This run uses the IHP SG13G2 PDK with a modified .lib file. The gates' delay, capacitance and power values were changed, so the results differ from those of the original IHP SG13G2. The other PDK files (.lef, .gds, wire RC) are unchanged.

--- src/rtl/uart_rx_ctrl.sv ---
// UART receive sequencer: start detection, oversample edge/bit counting,
// single-cycle checker/deserializer enables and per-frame result pulses.
module uart_rx_ctrl #(
    parameter int DATA_WIDTH = 8,
    parameter int PRESCALE_W = 6
) (
    input  logic                  i_clk,
    input  logic                  i_rst,
    input  logic                  i_rx_in,
    input  logic [PRESCALE_W-1:0] i_prescale,
    input  logic                  i_par_en,
    input  logic                  i_strt_glitch,
    input  logic                  i_par_err,
    input  logic                  i_stp_err,
    output logic                  o_dat_samp_en,
    output logic [PRESCALE_W-1:0] o_edge_cnt,
    output logic [3:0]            o_bit_cnt,
    output logic                  o_strt_chk_en,
    output logic                  o_deser_en,
    output logic                  o_par_chk_en,
    output logic                  o_stp_chk_en,
    output logic                  o_data_valid,
    output logic                  o_frm_err
);

    typedef enum logic [2:0] {IDLE, START, DATA, PARITY, STOP} state_t;

    localparam logic [PRESCALE_W-1:0] ONE = PRESCALE_W'(1);
    localparam logic [PRESCALE_W-1:0] TWO = PRESCALE_W'(2);
    localparam logic [PRESCALE_W-1:0] P8  = PRESCALE_W'(8);
    localparam logic [PRESCALE_W-1:0] P16 = PRESCALE_W'(16);
    localparam logic [PRESCALE_W-1:0] P32 = PRESCALE_W'(32);
    localparam logic [3:0]            LAST_BIT = 4'(DATA_WIDTH - 1);

    state_t                  state, state_nx;
    logic [PRESCALE_W-1:0]   p_lat, p_nx, p_sel, edge_nx;
    logic [3:0]              bit_nx;
    logic                    par_lat;
    logic                    last_edge;
    logic                    chk_edge;
    logic                    frame_bad;

    assign p_sel     = (i_prescale == P16 || i_prescale == P32) ? i_prescale : P8;
    assign last_edge = (o_edge_cnt == p_lat - ONE);
    assign frame_bad = par_lat | i_stp_err;

    always_comb begin
        state_nx = state;
        p_nx     = p_lat;
        edge_nx  = o_edge_cnt + ONE;
        bit_nx   = o_bit_cnt;
        case (state)
            IDLE: begin
                bit_nx = '0;
                if (!i_rx_in) begin
                    // The detecting cycle is edge 0, so the first START cycle shows edge 1.
                    state_nx = START;
                    p_nx     = p_sel;
                    edge_nx  = ONE;
                end else begin
                    edge_nx = '0;
                end
            end
            START: begin
                if (last_edge) begin
                    edge_nx  = '0;
                    bit_nx   = '0;
                    state_nx = i_strt_glitch ? IDLE : DATA;
                end
            end
            DATA: begin
                if (last_edge) begin
                    edge_nx = '0;
                    if (o_bit_cnt == LAST_BIT) begin
                        state_nx = i_par_en ? PARITY : STOP;
                    end else begin
                        bit_nx = o_bit_cnt + 4'd1;
                    end
                end
            end
            PARITY: begin
                if (last_edge) begin
                    edge_nx  = '0;
                    state_nx = STOP;
                end
            end
            STOP: begin
                if (last_edge) begin
                    edge_nx  = '0;
                    bit_nx   = '0;
                    state_nx = IDLE;
                end
            end
            default: begin
                state_nx = IDLE;
                edge_nx  = '0;
                bit_nx   = '0;
            end
        endcase
    end

    // Enables are registered from next-state values so they line up with edge P-2.
    assign chk_edge = (edge_nx == p_nx - TWO);

    always_ff @(posedge i_clk or negedge i_rst) begin
        if (!i_rst) begin
            state         <= IDLE;
            p_lat         <= P8;
            par_lat       <= 1'b0;
            o_dat_samp_en <= 1'b0;
            o_edge_cnt    <= '0;
            o_bit_cnt     <= '0;
            o_strt_chk_en <= 1'b0;
            o_deser_en    <= 1'b0;
            o_par_chk_en  <= 1'b0;
            o_stp_chk_en  <= 1'b0;
            o_data_valid  <= 1'b0;
            o_frm_err     <= 1'b0;
        end else begin
            state         <= state_nx;
            p_lat         <= p_nx;
            o_edge_cnt    <= edge_nx;
            o_bit_cnt     <= bit_nx;
            o_dat_samp_en <= (state_nx != IDLE);
            o_strt_chk_en <= (state_nx == START)  && chk_edge;
            o_deser_en    <= (state_nx == DATA)   && chk_edge;
            o_par_chk_en  <= (state_nx == PARITY) && chk_edge;
            o_stp_chk_en  <= (state_nx == STOP)   && chk_edge;
            o_data_valid  <= (state == STOP) && last_edge && !frame_bad;
            o_frm_err     <= (state == STOP) && last_edge && frame_bad;
            if (state_nx == IDLE) begin
                par_lat <= 1'b0;
            end else if (state == PARITY && last_edge) begin
                par_lat <= par_lat | i_par_err;
            end
        end
    end

endmodule

--- config.mk ---
export PLATFORM = ihp-sg13g2
export DESIGN_NAME = uart_rx_ctrl
export DESIGN_NICKNAME = d
export VERILOG_FILES = /design/src/rtl/uart_rx_ctrl.sv
export SDC_FILE = /design/constraint.sdc
export NUM_CORES = 1
export LEC_CHECK = 0
export ABC_AREA = 1
export BUFFER_PORTS_ARGS = -buffer_cell sg13g2_buf_2
export CAP_MARGIN = 20
export CORE_UTILIZATION = 55
export CTS_CLUSTER_DIAMETER = 30
export CTS_CLUSTER_SIZE = 7
export DETAILED_ROUTE_END_ITERATION = 12
export LIB_FILES = /design/modified/sg13g2_stdcell_typ_1p20V_25C.lib
export PLACE_DENSITY = 0.78
export SETUP_SLACK_MARGIN = 0.3
export SLEW_MARGIN = 25
export SYNTH_ARGS = -nofsm -noshare
export SYNTH_HDL_FRONTEND = slang
export SYNTH_SLANG_ARGS = --single-unit
--- constraint.sdc ---
create_clock -name i_clk -period 1.78 [get_ports i_clk]
set_input_delay 0.356 -clock i_clk [delete_from_list [all_inputs] [get_ports i_clk]]
set_output_delay 0.356 -clock i_clk [all_outputs]
set_load 0.02 [all_outputs]
--- ihp-sg13g2_excerpts/config.mk ---
# From ihp-sg13g2/config.mk (excerpt)
# A value set with ?= is a default, which the design's own settings replace.
export DONT_USE_CELLS += \
sg13g2_lgcp_1 \
sg13g2_sighold \
sg13g2_slgcp_1 \
sg13g2_dfrbp_2
export MIN_ROUTING_LAYER    ?= Metal2
export MAX_ROUTING_LAYER    ?= Metal5
--- ihp-sg13g2_excerpts/tech.lef ---
# From ihp-sg13g2/lef/sg13g2_tech.lef (excerpt)
LAYER Metal2
  TYPE ROUTING ;
  DIRECTION VERTICAL ;
  PITCH 0.48 ;
  WIDTH 0.20 ;
END Metal2
LAYER Metal3
  TYPE ROUTING ;
  DIRECTION HORIZONTAL ;
  PITCH 0.42 ;
  WIDTH 0.20 ;
END Metal3
LAYER Metal4
  TYPE ROUTING ;
  DIRECTION VERTICAL ;
  PITCH 0.48 ;
  WIDTH 0.20 ;
END Metal4
LAYER Metal5
  TYPE ROUTING ;
  DIRECTION HORIZONTAL ;
  PITCH 0.42 ;
  WIDTH 0.20 ;
END Metal5
# From ihp-sg13g2/lef/sg13g2_stdcell.lef (excerpt)
SITE CoreSite
  CLASS CORE ;
  SIZE 0.48 BY 3.78 ;
END CoreSite
--- ihp-sg13g2_excerpts/setRC.tcl ---
# From ihp-sg13g2/setRC.tcl (excerpt)
# kohm/um and pF/um, for estimates until the routed wires are extracted.
set_layer_rc -layer Metal2 -resistance 2.53519E-03 -capacitance 1.69121E-04
set_layer_rc -layer Metal3 -resistance 1.54329E-03 -capacitance 1.82832E-04
set_layer_rc -layer Metal4 -resistance 6.31424E-04 -capacitance 1.66454E-04
set_layer_rc -layer Metal5 -resistance 6.84051E-04 -capacitance 8.57431E-05
set_wire_rc -signal -resistance 2.07259E-03 -capacitance 1.73072E-04
set_wire_rc -clock -resistance 2.48603E-03 -capacitance 1.44812E-04
--- ihp-sg13g2_excerpts/modified/cells.lib ---
/* Modified .lib (not the original IHP SG13G2 values) */
/* An excerpt, not the whole library; the values are the modified ones that the flow read. Cells:
   for some kinds of gate, the type with the most instances after synthesis of the first run. Some
   cells of the worst setup path after synthesis of the first run are included. Some of that path's
   arcs have their delay table, with only the index points near the path's slews and loads. Of an
   arc's conditions, only those that set its delay on the path are kept. The other tables are
   samples, cut to their first index points. Other cells, attributes and tables are omitted. */
/* /design/modified/sg13g2_stdcell_typ_1p20V_25C.lib (modified) */
library (sg13g2_stdcell_typ_1p20V_25C) {
  delay_model : table_lookup;
  capacitive_load_unit (1,pf);
  leakage_power_unit : "1pW";
  time_unit : "1ns";
  voltage_unit : "1V";
  nom_voltage : 1.2;
  power_lut_template (POWER_7x7ds1) {
    variable_1 : input_transition_time;
    variable_2 : total_output_net_capacitance;
  }
  lu_table_template (TIMING_DELAY_7x7ds1) {
    variable_1 : input_net_transition;
    variable_2 : total_output_net_capacitance;
  }
  power_lut_template (passive_POWER_7x1ds1) {
    variable_1 : input_transition_time;
  }
  cell (sg13g2_a21oi_1) {
    area : 9.072;
    cell_leakage_power : 115.622;
    pin (Y) {
      direction : "output";
      function : "!((A1*A2)+B1)";
      max_capacitance : 0.3;
    }
    pin (A1) {
      direction : "input";
      capacitance : 0.00295364;
    }
    pin (A2) {
      direction : "input";
      capacitance : 0.0029885;
    }
    pin (B1) {
      direction : "input";
      capacitance : 0.00282072;
    }
  }
  cell (sg13g2_a21oi_2) {
    area : 14.5152;
    pin (Y) {
      direction : "output";
      function : "!((A1*A2)+B1)";
      max_capacitance : 0.6;
      timing () {
        related_pin : "B1";
        timing_sense : negative_unate;
        timing_type : combinational;
        when : "(A1 * !A2)";
        cell_rise (TIMING_DELAY_7x7ds1) {
          index_1 ("0.0186, 0.0966, 0.174");
          index_2 ("0.001, 0.0468, 0.078");
          values ( \
            "0.051053, 0.225041, 0.34002", \
            "0.083889, 0.269791, 0.385065", \
            "0.103085, 0.312845, 0.429459" \
          );
        }
      }
    }
    pin (A1) {
      direction : "input";
      capacitance : 0.00569678;
    }
    pin (A2) {
      direction : "input";
      capacitance : 0.00595867;
    }
    pin (B1) {
      direction : "input";
      capacitance : 0.00552731;
    }
  }
  cell (sg13g2_and3_1) {
    area : 12.7008;
    cell_leakage_power : 104.13;
    pin (X) {
      direction : "output";
      function : "(A*B*C)";
      max_capacitance : 0.3;
      timing () {
        related_pin : "A";
        timing_sense : positive_unate;
        timing_type : combinational;
        cell_rise (TIMING_DELAY_7x7ds1) {
          index_1 ("0.0186, 0.0966");
          index_2 ("0.001, 0.0234, 0.039");
          values ( \
            "0.0728193, 0.134061, 0.169672", \
            "0.098577, 0.160233, 0.196076" \
          );
        }
      }
    }
    pin (A) {
      direction : "input";
      capacitance : 0.00187643;
    }
    pin (B) {
      direction : "input";
      capacitance : 0.00186066;
    }
    pin (C) {
      direction : "input";
      capacitance : 0.00186664;
    }
  }
  cell (sg13g2_buf_8) {
    area : 23.5872;
    cell_leakage_power : 380.98;
    pin (X) {
      direction : "output";
      function : "A";
      max_capacitance : 2.4;
      timing () {
        related_pin : "A";
        timing_sense : positive_unate;
        timing_type : combinational;
        cell_rise (TIMING_DELAY_7x7ds1) {
          index_1 ("0.0966, 0.174, 0.3294");
          index_2 ("0.001, 0.1872");
          values ( \
            "0.116161, 0.207942", \
            "0.146662, 0.240877", \
            "0.190767, 0.290516" \
          );
        }
      }
    }
    pin (A) {
      direction : "input";
      capacitance : 0.00976499;
    }
  }
  cell (sg13g2_dfrbpq_1) {
    area : 48.9888;
    cell_leakage_power : 239.943;
    pin (Q) {
      direction : "output";
      function : "IQ";
      max_capacitance : 0.3;
      timing () {
        related_pin : "CLK";
        timing_sense : non_unate;
        timing_type : rising_edge;
        cell_rise (TIMING_DELAY_7x7ds1) {
          index_1 ("0.0186, 0.0966");
          index_2 ("0.001, 0.0234, 0.039");
          values ( \
            "0.232905, 0.330118, 0.394659", \
            "0.288886, 0.386956, 0.45167" \
          );
        }
      }
    }
    pin (CLK) {
      direction : "input";
      capacitance : 0.00218805;
      internal_power () {
        rise_power (passive_POWER_7x1ds1) {
          index_1 ("0.0186, 0.0966");
          values ( \
            "0.0125934, 0.012153" \
          );
        }
      }
    }
    pin (D) {
      direction : "input";
      capacitance : 0.0011215;
    }
    pin (RESET_B) {
      direction : "input";
      capacitance : 0.00401846;
    }
    ff (IQ,IQN) {
      clear : "RESET_B'";
      clocked_on : "CLK";
      next_state : "D";
    }
  }
  cell (sg13g2_inv_1) {
    area : 5.4432;
    cell_leakage_power : 36.5419;
    pin (Y) {
      direction : "output";
      function : "!(A)";
      max_capacitance : 0.3;
      timing () {
        related_pin : "A";
        timing_sense : negative_unate;
        timing_type : combinational;
        cell_fall (TIMING_DELAY_7x7ds1) {
          index_1 ("0.0186, 0.0966, 0.174, 0.3294, 0.6408");
          index_2 ("0.001, 0.0234");
          values ( \
            "0.0260478, 0.0945141", \
            "0.0519863, 0.154384", \
            "0.0660329, 0.198982", \
            "0.0837982, 0.26572", \
            "0.108162, 0.364301" \
          );
        }
      }
    }
    pin (A) {
      direction : "input";
      capacitance : 0.00295347;
    }
  }
  cell (sg13g2_nand2_1) {
    area : 7.2576;
    cell_leakage_power : 69.8712;
    pin (Y) {
      direction : "output";
      function : "!(A*B)";
      max_capacitance : 0.3;
      timing () {
        related_pin : "B";
        timing_sense : negative_unate;
        timing_type : combinational;
        cell_fall (TIMING_DELAY_7x7ds1) {
          index_1 ("0.0186, 0.0966, 0.174");
          index_2 ("0.001, 0.0234");
          values ( \
            "0.0350609, 0.128175", \
            "0.0596944, 0.16506", \
            "0.0739712, 0.196359" \
          );
        }
      }
    }
    pin (A) {
      direction : "input";
      capacitance : 0.00314566;
    }
    pin (B) {
      direction : "input";
      capacitance : 0.00324615;
    }
  }
  cell (sg13g2_nor2_1) {
    area : 7.2576;
    cell_leakage_power : 76.2896;
    pin (Y) {
      direction : "output";
      function : "!(A+B)";
      max_capacitance : 0.3;
      timing () {
        related_pin : "B";
        timing_sense : negative_unate;
        timing_type : combinational;
        cell_fall (TIMING_DELAY_7x7ds1) {
          index_1 ("0.0186, 0.0966");
          index_2 ("0.001, 0.0234");
          values ( \
            "0.0190867, 0.0641543", \
            "0.037581, 0.104209" \
          );
        }
      }
      internal_power () {
        related_pin : "B";
        rise_power (POWER_7x7ds1) {
          index_1 ("0.0186, 0.0966");
          index_2 ("0.001, 0.0234");
          values ( \
            "0.00212556, 0.00252312", \
            "0.00204618, 0.0022821" \
          );
        }
      }
    }
    pin (A) {
      direction : "input";
      capacitance : 0.00340556;
    }
    pin (B) {
      direction : "input";
      capacitance : 0.00326935;
    }
  }
  cell (sg13g2_o21ai_1) {
    area : 9.072;
    cell_leakage_power : 84.8488;
    pin (Y) {
      direction : "output";
      function : "!((A1+A2)*B1)";
      max_capacitance : 0.3;
      timing () {
        related_pin : "A1";
        timing_sense : negative_unate;
        timing_type : combinational;
        cell_rise (TIMING_DELAY_7x7ds1) {
          index_1 ("0.0186, 0.0966");
          index_2 ("0.001, 0.0234, 0.039");
          values ( \
            "0.0648363, 0.216918, 0.321054", \
            "0.0924879, 0.248351, 0.352762" \
          );
        }
      }
    }
    pin (A1) {
      direction : "input";
      capacitance : 0.00316926;
    }
    pin (A2) {
      direction : "input";
      capacitance : 0.00314016;
    }
    pin (B1) {
      direction : "input";
      capacitance : 0.00301705;
    }
  }
  cell (sg13g2_xnor2_1) {
    area : 14.5152;
    cell_leakage_power : 138.285;
    pin (Y) {
      direction : "output";
      function : "!(A^B)";
      max_capacitance : 0.3;
      timing () {
        related_pin : "A";
        timing_sense : non_unate;
        timing_type : combinational;
        cell_rise (TIMING_DELAY_7x7ds1) {
          index_1 ("0.0186, 0.0966");
          index_2 ("0.001, 0.0234, 0.039");
          values ( \
            "0.0456927, 0.156589, 0.232131", \
            "0.0688278, 0.18361, 0.259458" \
          );
        }
      }
      internal_power () {
        related_pin : "B";
        rise_power (POWER_7x7ds1) {
          index_1 ("0.0186, 0.0966");
          index_2 ("0.001, 0.0234");
          values ( \
            "0.00771602, 0.00768395", \
            "0.00738895, 0.00754187" \
          );
        }
      }
    }
    pin (A) {
      direction : "input";
      capacitance : 0.00460987;
    }
    pin (B) {
      direction : "input";
      capacitance : 0.00417241;
    }
  }
}
Results with the modified .lib:
### Cells and area after synthesis of the first run, for the excerpt's cell types

Cells by type:

| cell type | count | area of all instances (sq um) |
|---|---|---|
| nor2_1 | 32 | 232.2 |
| dfrbpq_1 | 27 | 1,322.7 |
| inv_1 | 24 | 130.6 |
| nand2_1 | 18 | 130.6 |
| xnor2_1 | 14 | 203.2 |
| o21ai_1 | 13 | 117.9 |
| a21oi_1 | 6 | 54.4 |
| buf_8 | 1 | 23.6 |
| a21oi_2 | 1 | 14.5 |
| and3_1 | 1 | 12.7 |
| types not in the excerpt (12) | 57 | 573.4 |
| total | 194 | 2,815.9 |

### Cell delays on the worst setup path before layout of the first run

OpenSTA, ideal clock, no wires.

| start of the path | value |
|---|---|
| kind | register to register |
| launch clock arrival | 0.0000 ns |

Arc by arc:

| cell type | pins | transitions | input slew (ns) | fanout | load capacitance (pF) | cell delay (ns) | arrival at the output (ns) |
|---|---|---|---|---|---|---|---|
| dfrbpq_1 | CLK -> Q | rise -> rise | 0.0000 | 4 | 0.0298 | 0.3428 | 0.3428 |
| inv_1 | A -> Y | rise -> fall | 0.1916 | 3 | 0.0095 | 0.1204 | 0.4633 |
| nor2_1 | B -> Y | fall -> rise | 0.0868 | 1 | 0.0034 | 0.0614 | 0.5247 |
| nor2_1 | A -> Y | rise -> fall | 0.0519 | 1 | 0.0034 | 0.0373 | 0.5620 |
| nor2_1 | A -> Y | fall -> rise | 0.0256 | 1 | 0.0026 | 0.0464 | 0.6084 |
| nor2b_1 | B_N -> Y | rise -> rise | 0.0358 | 1 | 0.0034 | 0.0811 | 0.6895 |
| nand2_1 | B -> Y | rise -> fall | 0.0456 | 1 | 0.0066 | 0.0677 | 0.7572 |
| nor2_2 | A -> Y | fall -> rise | 0.0548 | 4 | 0.0226 | 0.1026 | 0.8598 |
| buf_8 | A -> X | rise -> rise | 0.0968 | 10 | 0.0483 | 0.1396 | 0.9993 |
| a21oi_1 | B1 -> Y | rise -> fall | 0.0500 | 1 | 0.0061 | 0.0573 | 1.0567 |
| nor2_2 | B -> Y | fall -> rise | 0.0769 | 6 | 0.0189 | 0.0949 | 1.1516 |
| inv_1 | A -> Y | rise -> fall | 0.0884 | 1 | 0.0054 | 0.0686 | 1.2202 |
| a21oi_2 | B1 -> Y | fall -> rise | 0.0472 | 2 | 0.0067 | 0.0854 | 1.3055 |
| nor2_1 | B -> Y | rise -> fall | 0.0743 | 1 | 0.0011 | 0.0326 | 1.3382 |

| end of the path | value |
|---|---|
| data arrival time | 1.3382 ns |
| required time | 1.6015 ns |
| path slack | 0.2633 ns |

Results with the modified .lib:
==> results of run 1 <==
## metal layers
layer	wire, um	global-route usage (%)	vias to the layer above
Metal1	-	-	734
Metal2	3038	18.89	614
Metal3	2074	9.718	25
Metal4	131	0	0
Metal5	0	0	-
## what timing repair did
action	CTS	global route
setup endpoints to repair	12	16
endpoints found under the hold margin	0	0
setup buffers	10	1
gates cloned	0	0
gates resized for setup	16	12
pin swaps	5	1
## layout make-up
class | count | area [sq um] | share of cell area [%]
Multi-Input combinational cell | 137 | 1366 | 39.99
Sequential cell | 27 | 1334 | 39.03
Timing Repair Buffer | 48 | 455.4 | 13.33
Inverter | 29 | 181.4 | 5.311
Clock buffer | 6 | 79.83 | 2.337
## power groups by stage
stage	Clock [W]	Combinational (W)	Sequential (W)
floorplan	0	0.000653	0.00126
global placement	0	0.000870	0.00124
detailed placement	0	0.000894	0.00125
CTS	0.000257	0.000993	0.00123
global route	0.000279	0.00114	0.00125
finish	0.000251	0.00104	0.00123
## cells in the final DEF (no fill, tap or decap), drive strengths merged
master	Yosys	final
buf	1	54
nor2	38	38
inv	29	29
dfrbpq	27	27
nand2	23	23
nor3	17	17
xnor2	14	14
o21ai	13	13
nor2b	12	12
a21oi	7	7
nand2b	6	6
nand3	3	3
xor2	1	1
and2	1	1
and3	1	1
a21o	1	1
## worst max path at each step
stage	endpoint	depth (start not counted)
2_1_floorplan	o_bit_cnt[2]	12
6_report	o_par_chk_en	13
5_1_grt	o_par_chk_en	14
4_1_cts	o_par_chk_en	13
3_5_place_dp	o_deser_en	12
3_3_place_gp	o_strt_chk_en	12
## through the flow
| step | hold WS (ps) | setup slack, ps | utilization [%] | cell area, sq um |
|---|---|---|---|---|
| final | 265.3 | 99.87 | 70.68 | 3417 |
| after detailed placement | 350.3 | 60.26 | 64.53 | 3119 |
| after global routing | 246.2 | -26.45 | 70.68 | 3417 |
| after CTS | 251.2 | 161.2 | 69.52 | 3360 |
| after floorplan | 333.6 | 309.6 | - | 2818 |
| after global placement | 347.0 | 104.2 | 64.53 | 3119 |
## cell families after synthesis
kind of cell | synth area share (%)
xor+xnor | 7.732
flops | 46.97
buf+inv | 6.765
simple gates | 31.44
compound gates | 7.088
## flip-flops by register name, summed over array words and instances (netlist names), 3 cells and up
signal      flops
o_bit_cnt       4
o_edge_cnt      6
p_lat           6
state           3
==> impl_metrics.csv, run 1 <==
group,metric,value,unit
clock_tree,cts-buffers-inserted,5,
setup_path,reg2reg_depth,13,
grt,antenna_found_initial,0,
sta,hold_viol_final,0,
floorplan,start_util,58.26,%
min_path,min_path_type,"in2reg",
setup_path,worstPathMaxFanout,5,
route,drc,0,
route,drtPass1Iterations,4,
yosys,synth_top_area_share,46.97,%
floorplan,taps,0,
yosys,synthFlopType,"dfrbpq_1",
finish,antenna_cells,0,
min_path,min-delay-start,"i_stp_err",
pwr,comb_power_share,41.2,%
setup_path,r2r-start,"p_lat[0]",
pwr,power.density,738.6,nW/um^2
yosys,synth_warnings,1,
pwr,seq_power_share,48.9,%
pwr,clkPwrFrac,9.9,%
floorplan,ios,30,
finish,layoutNonFillerInstCount,247,
setup_path,critPathLaunch,"p_lat[0]",
finish,drive_above_1_share,34.82,%
sta,worst_pin_slew,255.2,ps
yosys,synth_top_area_cell,"dfrbpq_1",
setup_path,path_cells,"nor2_2 -> nand3_1 -> nand2b_1 -> nor2_2 -> nor2_2 -> nor2_2 -> buf_8 -> nor2b_2 -> xnor2_1 -> nand2_1 -> nor2_2 -> nand2_2 -> nor3_1",
yosys,post-synth-top-count-cell,"nor2_1",
yosys,yosysSeqAreaShare,46.97,%
placement,io_buffers,29,
yosys,syn_area,2816,sq um
setup_path,required,1840,ps
sta,final.min_clock_period,1680,ps
sta,slew_violations,0,
grt,grt_max_degree,9,
pwr,switching_share,31.90,%
setup_path,cp.buffers_inverters,1,
clock_tree,root_buffer,"buf_4",
route,drtAntennaViolNets,0,
sta,max_freq,595.2,MHz
sta,rsz0062_at_grt,"true",
pwr,intPower,0.001719,W
floorplan,die_height,106.6,um
yosys,netlist_instances,194,
sta,setup_viol,0,
route,first_iter_violations,76,
finish,layout.nets,261,
setup_path,start_kind,"register",
pwr,p_switching,0.0008049,W
grt,grt_overflow,0,
pwr,p_total,0.002524,W
finish,fillCellCount,224,
pwr,p_leak,68.68,nW
grt,grt_pass1_wl,8.524,mm
min_path,holdPathStages,2,
yosys,ys_types,22,
sta,slew_headroom,89.82,%
yosys,ys_top_cells_by_area,"dfrbpq_1, nor2_1, xnor2_1",
route,wl,5.244,mm
sta,finalSetupTns,0,ps
setup_path,path_class,"reg2reg",
floorplan,num_rows,18,
min_path,min_to,"o_data_valid",
setup_path,path_common_cell,"nor2_2",
route,vias,1373,
yosys,ys_seq_elements,27,
clock_tree,cts_tree,"built",
setup_path,slowest_stage,"dfrbpq_2",
grt,track_usage,6.866,%
grt,grt_pass1_vias,1401,
floorplan,die-area,11350,sq um
route,drt-wirelength-per-cell,21.23,um
flow_run,cap_violations,0,
run_status,status,"completed",
setup_path,crit_family,"simple AND/OR/NAND/NOR gates",
setup_path,r2r_slack,100,ps
yosys,ys_top_cells_by_count,"nor2_1, dfrbpq_1, inv_1",
clock_tree,worstSkewPairLatency,250,ps
clock_tree,cts_hold_buf,0,
sta,period_share,94.39,%
setup_path,timing.rr.end,"o_par_chk_en",
setup_path,cp.arrival,1740,ps
pwr,peakVddDrop,7.652,mV
floorplan,die_w,106.6,um
clock_tree,cts.sinks,27,
yosys,synth.avg_cell_area,14.52,sq um
clock_tree,clockBufferDepth,2,
sta,drv_fanout,0,
placement,dp_hpwl,4.076,mm
placement,place.gp.congestion,0.4849,
clock_tree,clk_pin_slew,60,ps
setup_path,endpoint_kind,"register",
sta,skew,12.20,ps
placement,dp_cells,230,
route,vias_per_cell,5.559,
setup_path,slowest_delay,320,ps
finish,syn2layout_area_growth,21.33,%
yosys,synth_nets,207,
clock_tree,htree_num_levels,2,
floorplan,core,4834,sq um
(Power assumes the default switching activity.)
==> inputs of run 2 (changes only) <==
--- a/config.mk
+++ b/config.mk
@@ -8,12 +8,14 @@
 export ABC_AREA = 1
 export BUFFER_PORTS_ARGS = -buffer_cell sg13g2_buf_2
 export CAP_MARGIN = 20
-export CORE_UTILIZATION = 55
+export CORE_ASPECT_RATIO = 0.75
+export CORE_UTILIZATION = 45
 export CTS_CLUSTER_DIAMETER = 30
 export CTS_CLUSTER_SIZE = 7
 export DETAILED_ROUTE_END_ITERATION = 12
 export LIB_FILES = /design/modified/sg13g2_stdcell_typ_1p20V_25C.lib
-export PLACE_DENSITY = 0.78
+export PLACE_DENSITY = 0.65
+export RECOVER_POWER = 100
 export SETUP_SLACK_MARGIN = 0.3
 export SLEW_MARGIN = 25
 export SYNTH_ARGS = -nofsm -noshare
==> constraint.sdc (replaced) <==
create_clock -name i_clk -period 1.7 [get_ports i_clk]
set_input_delay 0.34 -clock i_clk [delete_from_list [all_inputs] [get_ports i_clk]]
set_output_delay 0.34 -clock i_clk [all_outputs]
set_load 0.02 [all_outputs]
Results with the modified .lib:
==> impl_metrics.csv, run 2 (synthesis results as in run 1) <==
group,metric,value,unit
run_status,status,"completed",
setup_path,worstPathMaxFanout,6,
floorplan,die_w,126.3,um
setup_path,crit_family,"simple AND/OR/NAND/NOR gates",
pwr,peakVddDrop,4.185,mV
setup_path,required,1760,ps
sta,final.min_clock_period,1691,ps
clock_tree,cts.sinks,27,
sta,period_share,99.47,%
sta,worst_pin_slew,286.3,ps
setup_path,path_common_cell,"nor2_2",
flow_run,cap_violations,0,
sta,final.setup.worst_slack,8.962,ps
placement,pre_cts_ws,-6.489,ps
pwr,p_leak,102.0,nW
sta,hold_viol_final,0,
pwr,intPower,0.001780,W
grt,antenna_found_initial,0,
pwr,switching_share,31.88,%
floorplan,start_util,48.30,%
route,drt-wirelength-per-cell,21.52,um
finish,reg_top3,"o_edge_cnt: 6 flops, p_lat: 6 flops, o_bit_cnt: 4 flops",
clock_tree,clk_pin_slew,60,ps
clock_tree,cts_tree,"built",
route,drtPass1Iterations,4,
setup_path,start_kind,"register",
setup_path,slowest_delay,330,ps
finish,layout_commonest_cell,"buf_1",
floorplan,core,5830,sq um
pwr,p_switching,0.0008330,W
placement,dp_hpwl,4.220,mm
floorplan,die_height,103.5,um
sta,slew_headroom,88.58,%
route,vias_per_cell,5.608,
finish,final_cell_mix,"buf_1, nor2_1, inv_1, dfrbpq_1",
clock_tree,htree_num_levels,2,
placement,place.gp.congestion,0.4579,
finish,layout.nets,262,
floorplan,ios,30,
clock_tree,clockBufferDepth,2,
grt,grt_pass1_wl,8.856,mm
min_path,min_path_type,"in2reg",
setup_path,path_cells,"nor2_2 -> nand3_1 -> nand2b_1 -> nor2_2 -> nor2_2 -> nor2_2 -> buf_2 -> a21oi_1 -> nor2_2 -> a21oi_1 -> nor2_1",
setup_path,path_class,"reg2reg",
sta,slew_violations,0,
setup_path,cp.arrival,1750,ps
route,drtAntennaViolNets,0,
clock_tree,worstSkewPairLatency,250,ps
floorplan,taps,0,
route,drc,0,
setup_path,slowest_stage,"dfrbpq_2",
grt,grt_overflow,0,
finish,drive_above_1_share,26.40,%
sta,skew,5.959,ps
route,wl,5.380,mm
pwr,clkPwrFrac,11.0,%
pwr,power.density,777.6,nW/um^2
clock_tree,root_buffer,"buf_4",
pwr,seq_power_share,49.6,%
clock_tree,cts-buffers-inserted,5,
route,first_iter_violations,68,
grt,track_usage,6.085,%
sta,max_freq,591.4,MHz
grt,grt_max_degree,9,
floorplan,die-area,13080,sq um
placement,io_buffers,29,
floorplan,num_rows,17,
sta,rsz0062_at_grt,"true",
clock_tree,cts_hold_buf,0,
setup_path,endpoint_kind,"register",
finish,syn2layout_area_growth,19.33,%
grt,grt_pass1_vias,1444,
sta,setup_viol,0,
route,vias,1402,
setup_path,cp.buffers_inverters,1,
sta,drv_fanout,0,
finish,final_util,57.64,%
finish,antenna_cells,0,
pwr,comb_power_share,39.4,%
-- run 2: cell types whose count changed in the layout (fill, tap and decap cells not counted), moves of 2 or more --
cell	change
a21oi_1	+2
a21oi_2	-2
buf_2	-17
buf_1	+23
inv_2	+3
inv_4	-3
buf_4	-2
-- run 2: power by group through the flow --
stage          clock network [W]  logic (W)  registers, W
2_1_floorplan                  0   0.000693       0.00132
6_report                0.000288    0.00103       0.00130
3_5_place_dp                   0   0.000954       0.00131
3_3_place_gp                   0   0.000949       0.00130
4_1_cts                 0.000296    0.00101       0.00129
5_1_grt                 0.000319    0.00116       0.00131
-- run 2: final timing paths --
kind | depth (start not counted) | end | slack [ps] | from
max | 11 | o_bit_cnt[2] | 9 | p_lat[1]
min | 2 | o_data_valid | 240 | i_stp_err
max reg2reg | 11 | o_bit_cnt[2] | 9 | p_lat[1]
min reg2reg | 1 | o_data_valid | 380 | par_lat
max in group asynchronous | 2 | o_edge_cnt[1] | 880 | i_rst
min in group asynchronous | 1 | o_deser_en | 410 | i_rst
-- run 2: final cells by class --
type | count | area, sq um
sequential | 27 | 1335
clock buffer | 8 | 94.35
fill | 335 | 2469
multi-input combinational | 137 | 1359
inverter | 29 | 170.6
timing repair buffer | 49 | 401.0
-- run 2: metal layers --
layer / vias to the layer above / wire [um] / track usage, %
Metal1: 737 / - / -
Metal2: 632 / 2707 / 14.69
Metal3: 33 / 2497 / 10.16
Metal4: 0 / 175 / 0
Metal5: - / 0 / 0
-- run 2: what timing repair did --
item	in CTS	in global routing
setup endpoints to repair	13	16
setup buffers	8	2
gates resized for setup	10	8
pin swaps	2	4
-- run 2: per-stage QoR --
stage / area (sq um) / TNS [ps] / std cells / hold WS, ps / total power, W
detailed placement: 3152 / -6.489 / 232 / 342.9 / 0.002262
global placement: 3152 / 0 / 232 / 344.4 / 0.002253
global route: 3360 / -962.2 / 250 / 225.5 / 0.002784
floorplan: 2830 / 0 / 194 / 333.6 / 0.002017
CTS: 3342 / 0 / 248 / 228.1 / 0.002601
finish: 3360 / 0 / 250 / 244.1 / 0.002613
